**src/rtl/dual_adc_stream_arbiter.sv**
```systemverilog
`default_nettype none
// ============================================================================
// Module  : dual_adc_stream_arbiter
// Brief   : Buffers the left/right ADC strobe streams in per-channel FIFOs and
//           merges them round-robin onto one channel-tagged valid/ready stream.
//           Optional drop counters: define DUAL_ADC_ARB_DROPCNT_EN.
// Revision: 1.0 - initial release
// ============================================================================
module dual_adc_stream_arbiter #(
  parameter int DATA_WIDTH = 12,
  parameter int FIFO_DEPTH = 4
) (
  input  logic                  clock,
  input  logic                  reset,
  input  logic [DATA_WIDTH-1:0] ldata,
  input  logic                  lstrb,
  input  logic [DATA_WIDTH-1:0] rdata,
  input  logic                  rstrb,
  output logic [DATA_WIDTH-1:0] out_data,
  output logic                  out_chan,
  output logic                  out_valid,
  input  logic                  out_ready,
  output logic                  ovf_l,
  output logic                  ovf_r,
  input  logic                  ovf_clear
`ifdef DUAL_ADC_ARB_DROPCNT_EN
  ,
  output logic [7:0]            drop_cnt_l,
  output logic [7:0]            drop_cnt_r
`endif
);

  localparam int AW = $clog2(FIFO_DEPTH);
  localparam int PW = AW + 1;
  localparam logic [PW-1:0] PTR_MSB = {1'b1, {AW{1'b0}}};

  logic [DATA_WIDTH-1:0] mem_l_q [FIFO_DEPTH];
  logic [DATA_WIDTH-1:0] mem_l_d [FIFO_DEPTH];
  logic [DATA_WIDTH-1:0] mem_r_q [FIFO_DEPTH];
  logic [DATA_WIDTH-1:0] mem_r_d [FIFO_DEPTH];
  logic [PW-1:0]         wptr_l_q, wptr_l_d, rptr_l_q, rptr_l_d;
  logic [PW-1:0]         wptr_r_q, wptr_r_d, rptr_r_q, rptr_r_d;
  logic [DATA_WIDTH-1:0] out_data_q, out_data_d;
  logic                  out_chan_q, out_chan_d;
  logic                  out_valid_q, out_valid_d;
  logic                  last_q, last_d;
  logic                  ovf_l_q, ovf_l_d, ovf_r_q, ovf_r_d;

  logic empty_l, empty_r, full_l, full_r;
  logic push_l, push_r, drop_l, drop_r;
  logic slot_free, pop_l, pop_r;

  // Full/empty come from start-of-cycle pointers, so a pop in the same cycle
  // never rescues a strobe that arrives on a full FIFO.
  always_comb begin
    empty_l   = (wptr_l_q == rptr_l_q);
    empty_r   = (wptr_r_q == rptr_r_q);
    full_l    = ((wptr_l_q ^ rptr_l_q) == PTR_MSB);
    full_r    = ((wptr_r_q ^ rptr_r_q) == PTR_MSB);
    push_l    = lstrb & ~full_l;
    push_r    = rstrb & ~full_r;
    drop_l    = lstrb & full_l;
    drop_r    = rstrb & full_r;
    slot_free = ~out_valid_q | out_ready;
    pop_l     = 1'b0;
    pop_r     = 1'b0;
    if (slot_free) begin
      if (!empty_l && !empty_r) begin
        pop_l = last_q;
        pop_r = ~last_q;
      end else begin
        pop_l = ~empty_l;
        pop_r = empty_l & ~empty_r;
      end
    end
  end

  always_comb begin
    mem_l_d  = mem_l_q;
    mem_r_d  = mem_r_q;
    wptr_l_d = wptr_l_q;
    wptr_r_d = wptr_r_q;
    rptr_l_d = rptr_l_q;
    rptr_r_d = rptr_r_q;
    if (push_l) begin
      mem_l_d[wptr_l_q[AW-1:0]] = ldata;
      wptr_l_d = wptr_l_q + PW'(1);
    end
    if (push_r) begin
      mem_r_d[wptr_r_q[AW-1:0]] = rdata;
      wptr_r_d = wptr_r_q + PW'(1);
    end
    if (pop_l) rptr_l_d = rptr_l_q + PW'(1);
    if (pop_r) rptr_r_d = rptr_r_q + PW'(1);
  end

  always_comb begin
    out_data_d  = out_data_q;
    out_chan_d  = out_chan_q;
    out_valid_d = out_valid_q;
    last_d      = last_q;
    if (pop_l) begin
      out_data_d  = mem_l_q[rptr_l_q[AW-1:0]];
      out_chan_d  = 1'b0;
      out_valid_d = 1'b1;
      last_d      = 1'b0;
    end else if (pop_r) begin
      out_data_d  = mem_r_q[rptr_r_q[AW-1:0]];
      out_chan_d  = 1'b1;
      out_valid_d = 1'b1;
      last_d      = 1'b1;
    end else if (slot_free) begin
      out_valid_d = 1'b0;
    end
    ovf_l_d = drop_l | (ovf_l_q & ~ovf_clear);
    ovf_r_d = drop_r | (ovf_r_q & ~ovf_clear);
  end

  always_ff @(posedge clock) begin
    if (reset) begin
      mem_l_q     <= '{default: '0};
      mem_r_q     <= '{default: '0};
      wptr_l_q    <= '0;
      rptr_l_q    <= '0;
      wptr_r_q    <= '0;
      rptr_r_q    <= '0;
      out_data_q  <= '0;
      out_chan_q  <= 1'b0;
      out_valid_q <= 1'b0;
      last_q      <= 1'b1;
      ovf_l_q     <= 1'b0;
      ovf_r_q     <= 1'b0;
    end else begin
      mem_l_q     <= mem_l_d;
      mem_r_q     <= mem_r_d;
      wptr_l_q    <= wptr_l_d;
      rptr_l_q    <= rptr_l_d;
      wptr_r_q    <= wptr_r_d;
      rptr_r_q    <= rptr_r_d;
      out_data_q  <= out_data_d;
      out_chan_q  <= out_chan_d;
      out_valid_q <= out_valid_d;
      last_q      <= last_d;
      ovf_l_q     <= ovf_l_d;
      ovf_r_q     <= ovf_r_d;
    end
  end

  assign out_data  = out_data_q;
  assign out_chan  = out_chan_q;
  assign out_valid = out_valid_q;
  assign ovf_l     = ovf_l_q;
  assign ovf_r     = ovf_r_q;

`ifdef DUAL_ADC_ARB_DROPCNT_EN
  logic [7:0] drop_cnt_l_q, drop_cnt_l_d, drop_cnt_r_q, drop_cnt_r_d;

  // A clear restarts counting, so a drop in the clearing cycle leaves 1.
  always_comb begin
    drop_cnt_l_d = drop_cnt_l_q;
    drop_cnt_r_d = drop_cnt_r_q;
    if (ovf_clear) begin
      drop_cnt_l_d = {7'd0, drop_l};
      drop_cnt_r_d = {7'd0, drop_r};
    end else begin
      if (drop_l && drop_cnt_l_q != 8'hFF) drop_cnt_l_d = drop_cnt_l_q + 8'd1;
      if (drop_r && drop_cnt_r_q != 8'hFF) drop_cnt_r_d = drop_cnt_r_q + 8'd1;
    end
  end

  always_ff @(posedge clock) begin
    if (reset) begin
      drop_cnt_l_q <= 8'd0;
      drop_cnt_r_q <= 8'd0;
    end else begin
      drop_cnt_l_q <= drop_cnt_l_d;
      drop_cnt_r_q <= drop_cnt_r_d;
    end
  end

  assign drop_cnt_l = drop_cnt_l_q;
  assign drop_cnt_r = drop_cnt_r_q;
`endif

endmodule
`default_nettype wire

```
**config.mk**
```make
export PLATFORM = ihp-sg13g2
export DESIGN_NAME = dual_adc_stream_arbiter
export DESIGN_NICKNAME = d
export VERILOG_FILES = /design/src/rtl/dual_adc_stream_arbiter.sv
export SDC_FILE = /design/constraint.sdc
export NUM_CORES = 1
export LEC_CHECK = 0
export BUFFER_PORTS_ARGS = -buffer_cell sg13g2_buf_2
export CAP_MARGIN = 40
export CORE_MARGIN = 24
export CORE_UTILIZATION = 54
export CTS_CLUSTER_DIAMETER = 80
export DETAILED_ROUTE_END_ITERATION = 16
export PLACE_DENSITY_LB_ADDON = 0.05
export SLEW_MARGIN = 20
export SYNTH_ARGS = -nofsm -noshare
export SYNTH_HDL_FRONTEND = slang
export SYNTH_SLANG_ARGS = --single-unit
```
**constraint.sdc**
```tcl
create_clock -name clock -period 1.1 [get_ports clock]
set_input_delay 0.055 -clock clock [delete_from_list [all_inputs] [get_ports clock]]
set_output_delay 0.055 -clock clock [all_outputs]
set_load 0.03 [all_outputs]
```
# After elaboration in Yosys (flattened, before gate mapping)
# Cells that the tools add are included.
totals:
  out_inout_bits: 16
  wordCells: 86
  mem_bits_ro: 0
  latch_bits: 0
  memories: 0
  reg_bits: 125
  ram_bits: 0
op_classes:
  n_bitwise: 23
  n_reduce_logical: 8
  add_sub_neg: 4
  mux: 23
  shift: 0
  n_mul: 0
  div: 0
  n_eq_ne: 4
  magnitude_cmp: 6
op_table:
  columns: ["op", "n"]
  rows:
  - ["$bwmux 48", 2]
  - ["$mux 12", 8]
  - ["$bmux 12 s2", 2]
  - ["$demux 12 s2", 2]
  - ["$add 3x1->3 const B", 4]
  - ["$ge 3x3->1 const B", 4]
  - ["$not 2->3", 4]
  - ["$mux 1", 9]
  - ["$and 1x1->1", 7]
  - ["$not 1->1", 7]
  - ["$eq 3x3->1", 2]
  - ["$eq 3x3->1 const B", 2]
  - ["$lt 3x1->1 const B", 2]
  - ["$xor 3x3->3", 2]
  - ["$logic_and 1x1->1", 3]
  - ["$or 1x1->1", 3]
  - ["$reduce_bool 3->1", 1]
  - ["$logic_not 1->1", 2]
  - ["$reduce_bool 2->1", 1]
  - ["$reduce_or 2->1", 1]

# Logic depth before layout (Yosys ltp)
# Gate-level depths: netlist of the first run.
depth:
  word_depth: 7
  mapped_depth: 9

# Worst setup path before layout of the first run
# Ideal clock, no wire load.
synth_timing:
  kind: "register to register"
  from: "reg rptr_r_q[0]"
  to: "reg rptr_l_q[1]"
  arrival_ps: 1089
  required_time_ps: 974
  n_path_buf: 3
  setup_ps: 126
  path_slack_ps: -115
  path_stages_with_launch: 9
  path_cell_list: "dfrbpq_1 > buf_16 > xnor2_1 > nand3_1 > a221oi_1 > buf_4 > buf_8 > nand3_1 > a21oi_1"
synth_via:
  elab_chain_cells: 5
synth_lines:
  columns: ["item", "line", "source"]
  rows:
  - ["start, declared", "42", "logic [PW-1:0] wptr_r_q, wptr_r_d, rptr_r_q, rptr_r_d;"]
  - ["start signal, assigned", "139", "rptr_r_q <= rptr_r_d;"]
  - ["$eq 3x3->1", "57", "empty_r = (wptr_r_q == rptr_r_q);"]
  - ["$logic_not 1->1", "68", "if (!empty_l && !empty_r) begin"]
  - ["$logic_and 1x1->1", "68", null]
  - ["$mux 1", "68", null]
  - ["$mux 1", "67", "if (slot_free) begin"]
  - ["end signal, assigned", "137", "rptr_l_q <= rptr_l_d;"]
  - ["end, declared", "41", "logic [PW-1:0] wptr_l_q, wptr_l_d, rptr_l_q, rptr_l_d;"]
# No other way between the ends.
# A chain may end at the register's enable or synchronous reset.

# Final worst setup path of the first run
layout_timing:
  from: "reg wptr_r_q[1]"
  to: "reg rptr_l_q[1]"
layout_via:
  elab_chain_cells: 5
layout_lines:
  columns: ["item", "line", "source"]
  rows:
  - ["start, declared", "42", null]
  - ["start signal, assigned", "138", "wptr_r_q <= wptr_r_d;"]
  - ["$eq 3x3->1", "57", null]
  - ["$logic_not 1->1", "68", null]
  - ["$logic_and 1x1->1", "68", null]
  - ["$mux 1", "68", null]
  - ["$mux 1", "67", null]
# No other way between the ends.

==> flow_summary.yaml, run 1 <==
status:
  status: "finished, violations left"
  violations: "fanout limit, setup timing"
logic_synthesis:
  netlist_area_sq_mm: 0.0114
  synth_warnings: 1
  seq_area_frac_synth: 0.538
  synth_area_leader_cell: "dfrbpq_1"
  ys_seq_elements: 125
  postSynthCellCount: 638
  ys.flop_type: "dfrbpq_1"
  ys_top_cells_by_area: "dfrbpq_1 (54%), nand2_1 (12%), a21oi_1 (8.3%)"
  synth.distinct_cells: 27
  yosys.area.top_type_share: 0.538
  syn_area_per_cell_sq_um: 17.8
global_routing:
  grtUsageTotal: 0.0946
  grt_start_max_net_pins: 17
  grt_pass1_wl_mm: 40.3
  grt_pass1_vias: 5920
  antenna_found_initial: 0
  grt_remaining_overflow: 0
run:
  drv_cap: 0
sta:
  setup_viol: 121
  worst_pin_slew_ns: 0.279
  drv_fanout: 1
  finalMaxSlewViolations: 0
  period_share: 1.28
  setup_ws_ns: -0.306
  max-slew-margin-rel: 0.889
  finClkSkew_ns: 0.00867
  hold_viol: 0
  rsz0062_at_grt: "yes"
  min_period_ns: 1.41
  timing.fmax_mhz: 711
floorplan:
  die_area_sq_mm: 0.0373
  die_w_um: 193
  rows: 37
  die_y_um: 193
  nWellTaps: 0
  start_util: 0.562
  io-pin-count: 46
  core_region_area_sq_mm: 0.0203
worst_setup_path:
  crit_buf_inv: 2
  path_common_cell: "nand3_1"
  critical_path_arrival_ns: 1.64
  required_ns: 1.33
  cp_top_family: "compound AO/OA/AOI/OAI gates"
  critPathMaxStageDelay_ns: 0.23
  cp_cell_sequence: "xnor2_1 -> nand3_1 -> a221oi_1 -> buf_4 -> buf_8 -> nand3_1 -> a21oi_1"
  critPathKind: "flop to flop"
  end_kind: "flop"
  cp_max_fo: 8
  crit_path_start_kind: "flop"
  crit_path_top_delay_cell: "a221oi_1"
layout:
  antenna_cells: 0
  fillers: 609
  drive_gt1_frac: 0.433
  nNetsFinal: 1007
  synthToLayoutAreaGrowth_pct: 50.4
  fin_cells: 979
clock_network:
  clk_pin_slew_ns: 0.03
  cts_buffer_depth: 3
  clock_latency_ns: 0.37
  cts_made_buffers: 49
  cts_tree: "built"
  root_buffer: "buf_8"
  h-tree-depth: 5
  cts.sinks: 125
detailed_routing:
  wl_metal2_mm: 15.5
  wl_metal4_mm: 1.81
  top_layer: "Metal5"
  dr_wl_metal3_mm: 11.5
  drt_pass1_iterations: 5
  postRouteAntennaNets: 0
  wl_per_cell_um: 29.4
  drt_wl_total_mm: 28.8
  drt_iter0_markers: 426
  vias_per_cell: 6.05
  route.detailed.drc: 0
  num_vias: 5920
placed_design:
  port_buffers: 45
  dpl.cell_count: 867
  gp_congestion: 0.486
  dp_hpwl_mm: 17.1
pwr:
  power.density_mw_per_mm2: 958
  p_leak_nw: 373
  power_mw: 16.4
  irDropWorstVdd_v: 0.0142
min_path:
  min_path_type: "input port to flop"
## final timing paths
kind	from	depth (start not counted)	endpoint	slack, ns
setup reg to reg	wptr_r_q[1]	7	rptr_l_q[1]	-0.31
setup / recovery	wptr_r_q[1]	7	rptr_l_q[1]	-0.31
hold reg to reg	mem_l_q[31]	2	mem_l_q[31]	0.29
hold / removal	lstrb	4	ovf_l	0.07
## sequential cells by signal (all words and copies together) (netlist names), 3 cells and up
| name | cells |
|---|---|
| mem_l_q | 48 |
| mem_r_q | 48 |
| out_data | 12 |
| rptr_l_q | 3 |
| rptr_r_q | 3 |
| wptr_l_q | 3 |
| wptr_r_q | 3 |
## cell usage after synthesis (all sizes together), types with 3 or more instances
library cell / number
a21oi: 104
buf: 55
dfrbpq: 125
inv: 12
mux4: 24
nand2: 194
nand3: 13
nand4: 8
nor2: 22
nor2b: 15
nor3: 5
nor4: 32
o21ai: 3
xnor2: 10
xor2: 6
## metal layers
layer   GRT usage  vias up
Metal5          0        -
Metal4    0.00229        2
Metal3      0.145      256
Metal2      0.242     2793
Metal1          -     2869
## cells by family (layout without fill, tap and decap cells)
group	after synthesis	count (layout)	share of synthesized area
compound gates	113	113	0.0919
xor+xnor	16	16	0.0204
buf+inv	67	284	0.0527
flops	125	125	0.538
mux	26	26	0.0835
other cells	1	125	0.000637
simple gates	290	290	0.213
## metrics by stage
step	cell area [sq um]	setup WS, ns	hold slack (ns)	TNS (ns)	utilization
2_1_floorplan	12300	-0.0831	0.161	-0.576	-
3_3_place_gp	13300	-0.135	0.244	-6.66	0.656
3_5_place_dp	13300	-0.181	0.250	-11.90	0.656
4_1_cts	16200	-0.171	0.0334	-7.18	0.801
5_1_grt	17100	-0.390	0.0875	-24.45	0.844
6_report	17100	-0.306	0.0658	-16.49	0.844
## worst register-to-register path: stages, from the launching register on
cell and delay, ns:
dfrbpq_2 0.20, xnor2_1 0.15, nand3_1 0.19, a221oi_1 0.23, buf_4 0.20, buf_8 0.10, nand3_1 0.09, a21oi_1 0.10
## layout by cell type, fill, tap and decap left out, types with 22 or more instances in the layout
cell,instances
mux4_1,24
nand2_2,128
buf_8,67
buf_2,79
dfrbpq_1,114
a21oi_2,82
tiehi,125
buf_1,64
dlygate4sd3_1,27
a21oi_1,22
nand2_1,66
## what timing repair did
action | in CTS | in global routing
cloned | 0 | 0
setup endpoints to repair | 121 | 122
gates resized for setup | 146 | 146
hold buffers | 27 | 0
endpoints found under the hold margin | 101 | 0
setup buffers | 25 | 14
pin swaps | 93 | 70
## where the power goes
group / switching (mW) / internal, mW
Clock: 1.78 / 4.32
Combinational: 1.68 / 1.83
Sequential: 0.161 / 6.62
Total: 3.63 / 12.8
## final cells by class
cell class,count,area [sq um],area share
clock inverters,3,16.3,0.000954
clock buffers,50,1510,0.0883
multi-input cells,445,5670,0.331
repair buffers,219,2800,0.164
flip-flops and latches,125,6140,0.359
inverters,12,67.1,0.00392
tie cells,125,907,0.0530
(Power assumes the default switching activity.)
==> run 2, diff against run 1 <==
Settings changed: REMOVE_ABC_BUFFERS from default to 1.
==> run 2 against run 1 <==
  * The flow still finishes with violations (fanout limit, setup timing)
  * Sequential share of layout area is 0.47 points lower
  * Global-route usage about the same
  * Clock skew decreased by 0.0041 ns
  * Sequential power is essentially flat
  * Core utilization up 1.1 points
  * Non-clock buffer count increased by 9
  * Critical endpoint is now out_data[6]
  * Largest power group unchanged
==> flow_summary.yaml, run 2 (synthesized netlist as in run 1, its figures left out) <==
sta:
  rsz0062_at_grt: "yes"
  min_period_ns: 1.34
  holdWs_ns: 0.0274
  setup_viol: 119
  finClkSkew_ns: 0.00459
  max-slew-margin-rel: 0.897
  worst_pin_slew_ns: 0.257
  period_share: 1.21
  hold_viol: 0
  timing.fmax_mhz: 748
  drv_fanout: 1
  setup_ws_ns: -0.236
  finalMaxSlewViolations: 0
worst_setup_path:
  end_kind: "flop"
  cp_top_family: "simple AND/OR/NAND/NOR gates"
  critical_path_arrival_ns: 1.55
  required_ns: 1.32
  cp_cell_sequence: "xnor2_1 -> nand3_1 -> a221oi_1 -> buf_2 -> buf_8 -> buf_16 -> nor4_2 -> nor4_2"
  critPathKind: "flop to flop"
  cp_max_fo: 6
  crit_buf_inv: 3
  critPathMaxStageDelay_ns: 0.22
  crit_path_start_kind: "flop"
  crit_path_top_delay_cell: "a221oi_1"
  path_common_cell: "nor4_2"
global_routing:
  grt.busiest_layer: "Metal2"
  grt_pass1_vias: 5930
  grt_start_max_net_pins: 17
  use_metal2: 0.245
  antenna_found_initial: 0
  grtUsageTotal: 0.0944
  grt_use_metal4: 0.00529
  grt_remaining_overflow: 0
  use_metal3: 0.140
  grt_pass1_wl_mm: 40.6
clock_network:
  root_buffer: "buf_8"
  cts.sinks: 125
  clock_latency_ns: 0.37
  clk_pin_slew_ns: 0.02
  cts_made_buffers: 49
  h-tree-depth: 5
  cts_tree: "built"
  cts_buffer_depth: 3
status:
  violations: "fanout limit, setup timing"
  status: "finished, violations left"
floorplan:
  die_y_um: 193
  rows: 37
  die_area_sq_mm: 0.0373
  start_util: 0.562
  io-pin-count: 46
  nWellTaps: 0
  die_w_um: 193
  core_region_area_sq_mm: 0.0203
pwr:
  irDropWorstVdd_v: 0.0232
  p_int_mw: 12.9
  switching_power_mw: 3.67
  seqPwrFrac: 0.409
  p_clk_frac: 0.366
  combPwrFrac: 0.226
  swShare: 0.221
  p_leak_nw: 356
  power.density_mw_per_mm2: 956
detailed_routing:
  drt_iter0_markers: 442
  route.detailed.drc: 0
  wl_per_cell_um: 29.4
  num_vias: 6081
  drt_wl_total_mm: 29.0
  drt_pass1_iterations: 4
  vias_per_cell: 6.16
  postRouteAntennaNets: 0
placed_design:
  dpl.cell_count: 870
  gp_congestion: 0.475
  port_buffers: 45
  dp_hpwl_mm: 17.3
  placed_area_sq_mm: 0.0133
layout:
  antenna_cells: 0
  mostFrequentLayoutCells: "nand2_2 (149), tiehi (125), dfrbpq_1 (113)"
  nNetsFinal: 1016
  synthToLayoutAreaGrowth_pct: 52.4
  fin_cells: 987
  drive_gt1_frac: 0.474
  final_common_cell: "nand2_2"
  final_cell_area_sq_mm: 0.0174
min_path:
  min_path_type: "input port to flop"
run:
  drv_cap: 0
run 2: cell count changes in the layout (fill, tap and decap cells not counted), sizes merged:
cell         change
buf              +9
dlygate4sd3      -1
run 2: worst paths after layout:
path	slack, ns	end	startpoint	cells after the start
max	-0.24	out_data[6]	wptr_r_q[1]	8
min	0.03	out_data[1]	reset	3
max reg2reg	-0.24	out_data[6]	wptr_r_q[1]	8
min reg2reg	0.30	mem_l_q[20]	mem_l_q[20]	2
run 2: cell type report:
cell class / count / area [sq um]
flip-flops and latches: 125 / 6150
multi-input cells: 445 / 5850
clock buffers: 49 / 1500
inverters: 12 / 70.8
clock inverters: 3 / 16.3
repair buffers: 228 / 2860
fillers: 626 / 2920
tie cells: 125 / 907
run 2: worst min-delay path, stage by stage:
cell,delay (ns)
buf_2,0.13
buf_1,0.11
nor4_1,0.05
run 2: power groups by stage:
| stage | Sequential (mW) | Clock, mW | Combinational (mW) |
|---|---|---|---|
| 6_report | 6.78 | 6.07 | 3.75 |
| 5_1_grt | 6.80 | 6.30 | 3.97 |
| 4_1_cts | 6.77 | 6.05 | 3.16 |
| 3_5_place_dp | 6.79 | 0 | 2.63 |
| 3_3_place_gp | 6.78 | 0 | 2.56 |
| 2_1_floorplan | 7.01 | 0 | 1.43 |
run 2: per-stage QoR:
stage	setup TNS, ns	setup WS (ns)	util	power [mW]
6_report	-14.76	-0.236	0.856	16.6
5_1_grt	-23.02	-0.294	0.856	17.1
4_1_cts	-4.39	-0.0950	0.808	16.0
3_5_place_dp	-11.13	-0.206	0.654	9.42
3_3_place_gp	-6.90	-0.168	0.654	9.34
2_1_floorplan	-65.39	-1.15	-	8.44
run 2: routing by layer:
metal / up-vias / routed length, um
Metal1: 2890 / -
Metal4: 6 / 1910
Metal3: 296 / 11500
Metal2: 2889 / 15600
Metal5: - / 59
run 2: repair_timing:
action,in CTS,in global routing
endpoints found under the setup margin,121,124
endpoints found under the hold margin,99,0
resized for setup,219,149
setup buffers,37,26
hold buffers,26,0
pin swaps,142,95
==> run 3, diff against run 2 <==
Settings changed: MAX_ROUTING_LAYER from default to Metal4.
==> run 3 against run 2 <==
  * Flip-flop and latch count stayed put
  * The run still ends with fanout limit, setup timing unresolved
  * Count of clock-buffer cells in the layout stayed put
  * Critical endpoint is now out_data[4]
  * Critical path depth stayed put
  * Design area is 0.37% higher
==> flow_summary.yaml, run 3 (synthesized netlist as in run 1, its figures left out) <==
detailed_routing:
  drt_iter0_markers: 440
  wl_metal4_mm: 1.58
  vias_per_cell: 6.02
  wl_per_cell_um: 29.3
  num_vias: 5979
  wl_metal2_mm: 15.8
  postRouteAntennaNets: 0
  dr_wl_metal3_mm: 11.7
  drt_pass1_iterations: 5
  drt_wl_total_mm: 29.1
  route.detailed.drc: 0
floorplan:
  nWellTaps: 0
  start_util: 0.562
  die_area_sq_mm: 0.0373
  die_w_um: 193
  core_region_area_sq_mm: 0.0203
  io-pin-count: 46
  die_y_um: 193
  rows: 37
status:
  status: "finished, violations left"
  violations: "fanout limit, setup timing"
worst_setup_path:
  critPathKind: "flop to flop"
  r2r_cells: 8
  critical_path_arrival_ns: 1.60
  crit_path_start_kind: "flop"
  rrSetupSlack_ns: -0.28
  end_kind: "flop"
  crit_path_top_delay_cell: "a221oi_1"
  crit_buf_inv: 3
  cp_max_fo: 3
  startpoint: "rptr_r_q[2]"
  critPathMaxStageDelay_ns: 0.24
  cp_cell_sequence: "xnor2_1 -> nand3_1 -> a221oi_1 -> buf_2 -> buf_2 -> buf_8 -> nor4_1 -> nor4_1"
  required_ns: 1.32
  r2r_start: "rptr_r_q[2]"
  reg2reg_to: "out_data[4]"
  cp_top_family: "simple AND/OR/NAND/NOR gates"
clock_network:
  clock_latency_ns: 0.36
  cts_tree: "built"
  cts.sinks: 125
  h-tree-depth: 5
  cts_made_buffers: 49
  cts_buffer_depth: 3
  root_buffer: "buf_8"
  clk_pin_slew_ns: 0.03
placed_design:
  dp_hpwl_mm: 17.3
  gp_congestion: 0.582
  place_ws_ns: -0.206
  port_buffers: 45
  dpl.cell_count: 870
pwr:
  irDropWorstVdd_v: 0.0225
  power.density_mw_per_mm2: 956
  power_mw: 16.6
  p_leak_nw: 355
global_routing:
  antenna_found_initial: 0
  grt_remaining_overflow: 0
  grt_pass1_vias: 5960
  grt_pass1_wl_mm: 40.8
  grt_start_max_net_pins: 17
  grtUsageTotal: 0.131
min_path:
  worstHoldStart: "lstrb"
  hold_depth: 4
  holdPathEnd: "ovf_l"
  min_path_type: "input port to flop"
layout:
  drive_gt1_frac: 0.473
  fillers: 604
  antenna_cells: 0
  nNetsFinal: 1022
  fin_cells: 993
  mostFrequentLayoutCells: "nand2_2 (148), tiehi (125), dfrbpq_1 (113)"
  final_common_cell: "nand2_2"
  final_util: 0.859
  synthToLayoutAreaGrowth_pct: 53.0
  regArea_sq_mm: 0.00615
  multi_input_area_sq_mm: 0.00585
sta:
  finClkSkew_ns: 0.00459
  drv_fanout: 1
  timing.fmax_mhz: 725
  tns_ns: -15.53
  worst_pin_slew_ns: 0.273
  max-slew-margin-rel: 0.891
  setup_viol: 118
  min_period_ns: 1.38
  hold_viol: 0
  setup_ws_ns: -0.279
  period_share: 1.25
  finalMaxSlewViolations: 0
  rsz0062_at_grt: "yes"
run:
  drv_cap: 0
## run 3: worst min-delay path, stage by stage
cell and delay [ns]:
buf_2 0.07, buf_1 0.14, a22oi_1 0.09, nor2_1 0.04
## run 3: stage by stage
stage	hold WS (ns)	instance area [sq um]
floorplan	0.108	11800
global placement	0.245	13300
detailed placement	0.246	13300
CTS	0.0265	16400
global route	0.0378	17400
finish	0.0590	17400
## run 3: per-layer routing
layer   global-route usage  share of wire  up-vias
Metal1                   -              -     2900
Metal2               0.245           0.54     2833
Metal3               0.140           0.40      246
Metal4             0.00529          0.054        0
Metal5                   -              0        -
## run 3: how the worst max path moves through the flow
| stage | slack, ns | endpoint | depth (start not counted) |
|---|---|---|---|
| 2_1_floorplan | -1.15 | rptr_l_q[2] | 5 |
| 3_3_place_gp | -0.17 | out_data[10] | 5 |
| 3_5_place_dp | -0.21 | out_data[7] | 7 |
| 4_1_cts | -0.1 | rptr_l_q[2] | 7 |
| 5_1_grt | -0.37 | out_data[6] | 8 |
| 6_report | -0.28 | out_data[4] | 8 |
## run 3: timing repair
item                                    4_1_cts  5_1_grt
resized for setup                           219      152
setup buffers                                37       29
endpoints found under the setup margin      121      124
hold buffers                                 26        0
pin swaps                                   142       98
hold endpoints to repair                     99        0
## run 3: layout make-up
cell class / instances / area share
Timing Repair Buffer: 234 / 0.168
Clock inverter: 3 / 0.000938
Tie cell: 125 / 0.0521
Clock buffer: 49 / 0.0864
Multi-Input combinational cell: 445 / 0.336
Inverter: 12 / 0.00406
Sequential cell: 125 / 0.353
## run 3: report_power, final
| group | switching [mW] | internal (mW) |
|---|---|---|
| Clock | 1.74 | 4.31 |
| Combinational | 1.78 | 2.03 |
| Sequential | 0.158 | 6.62 |
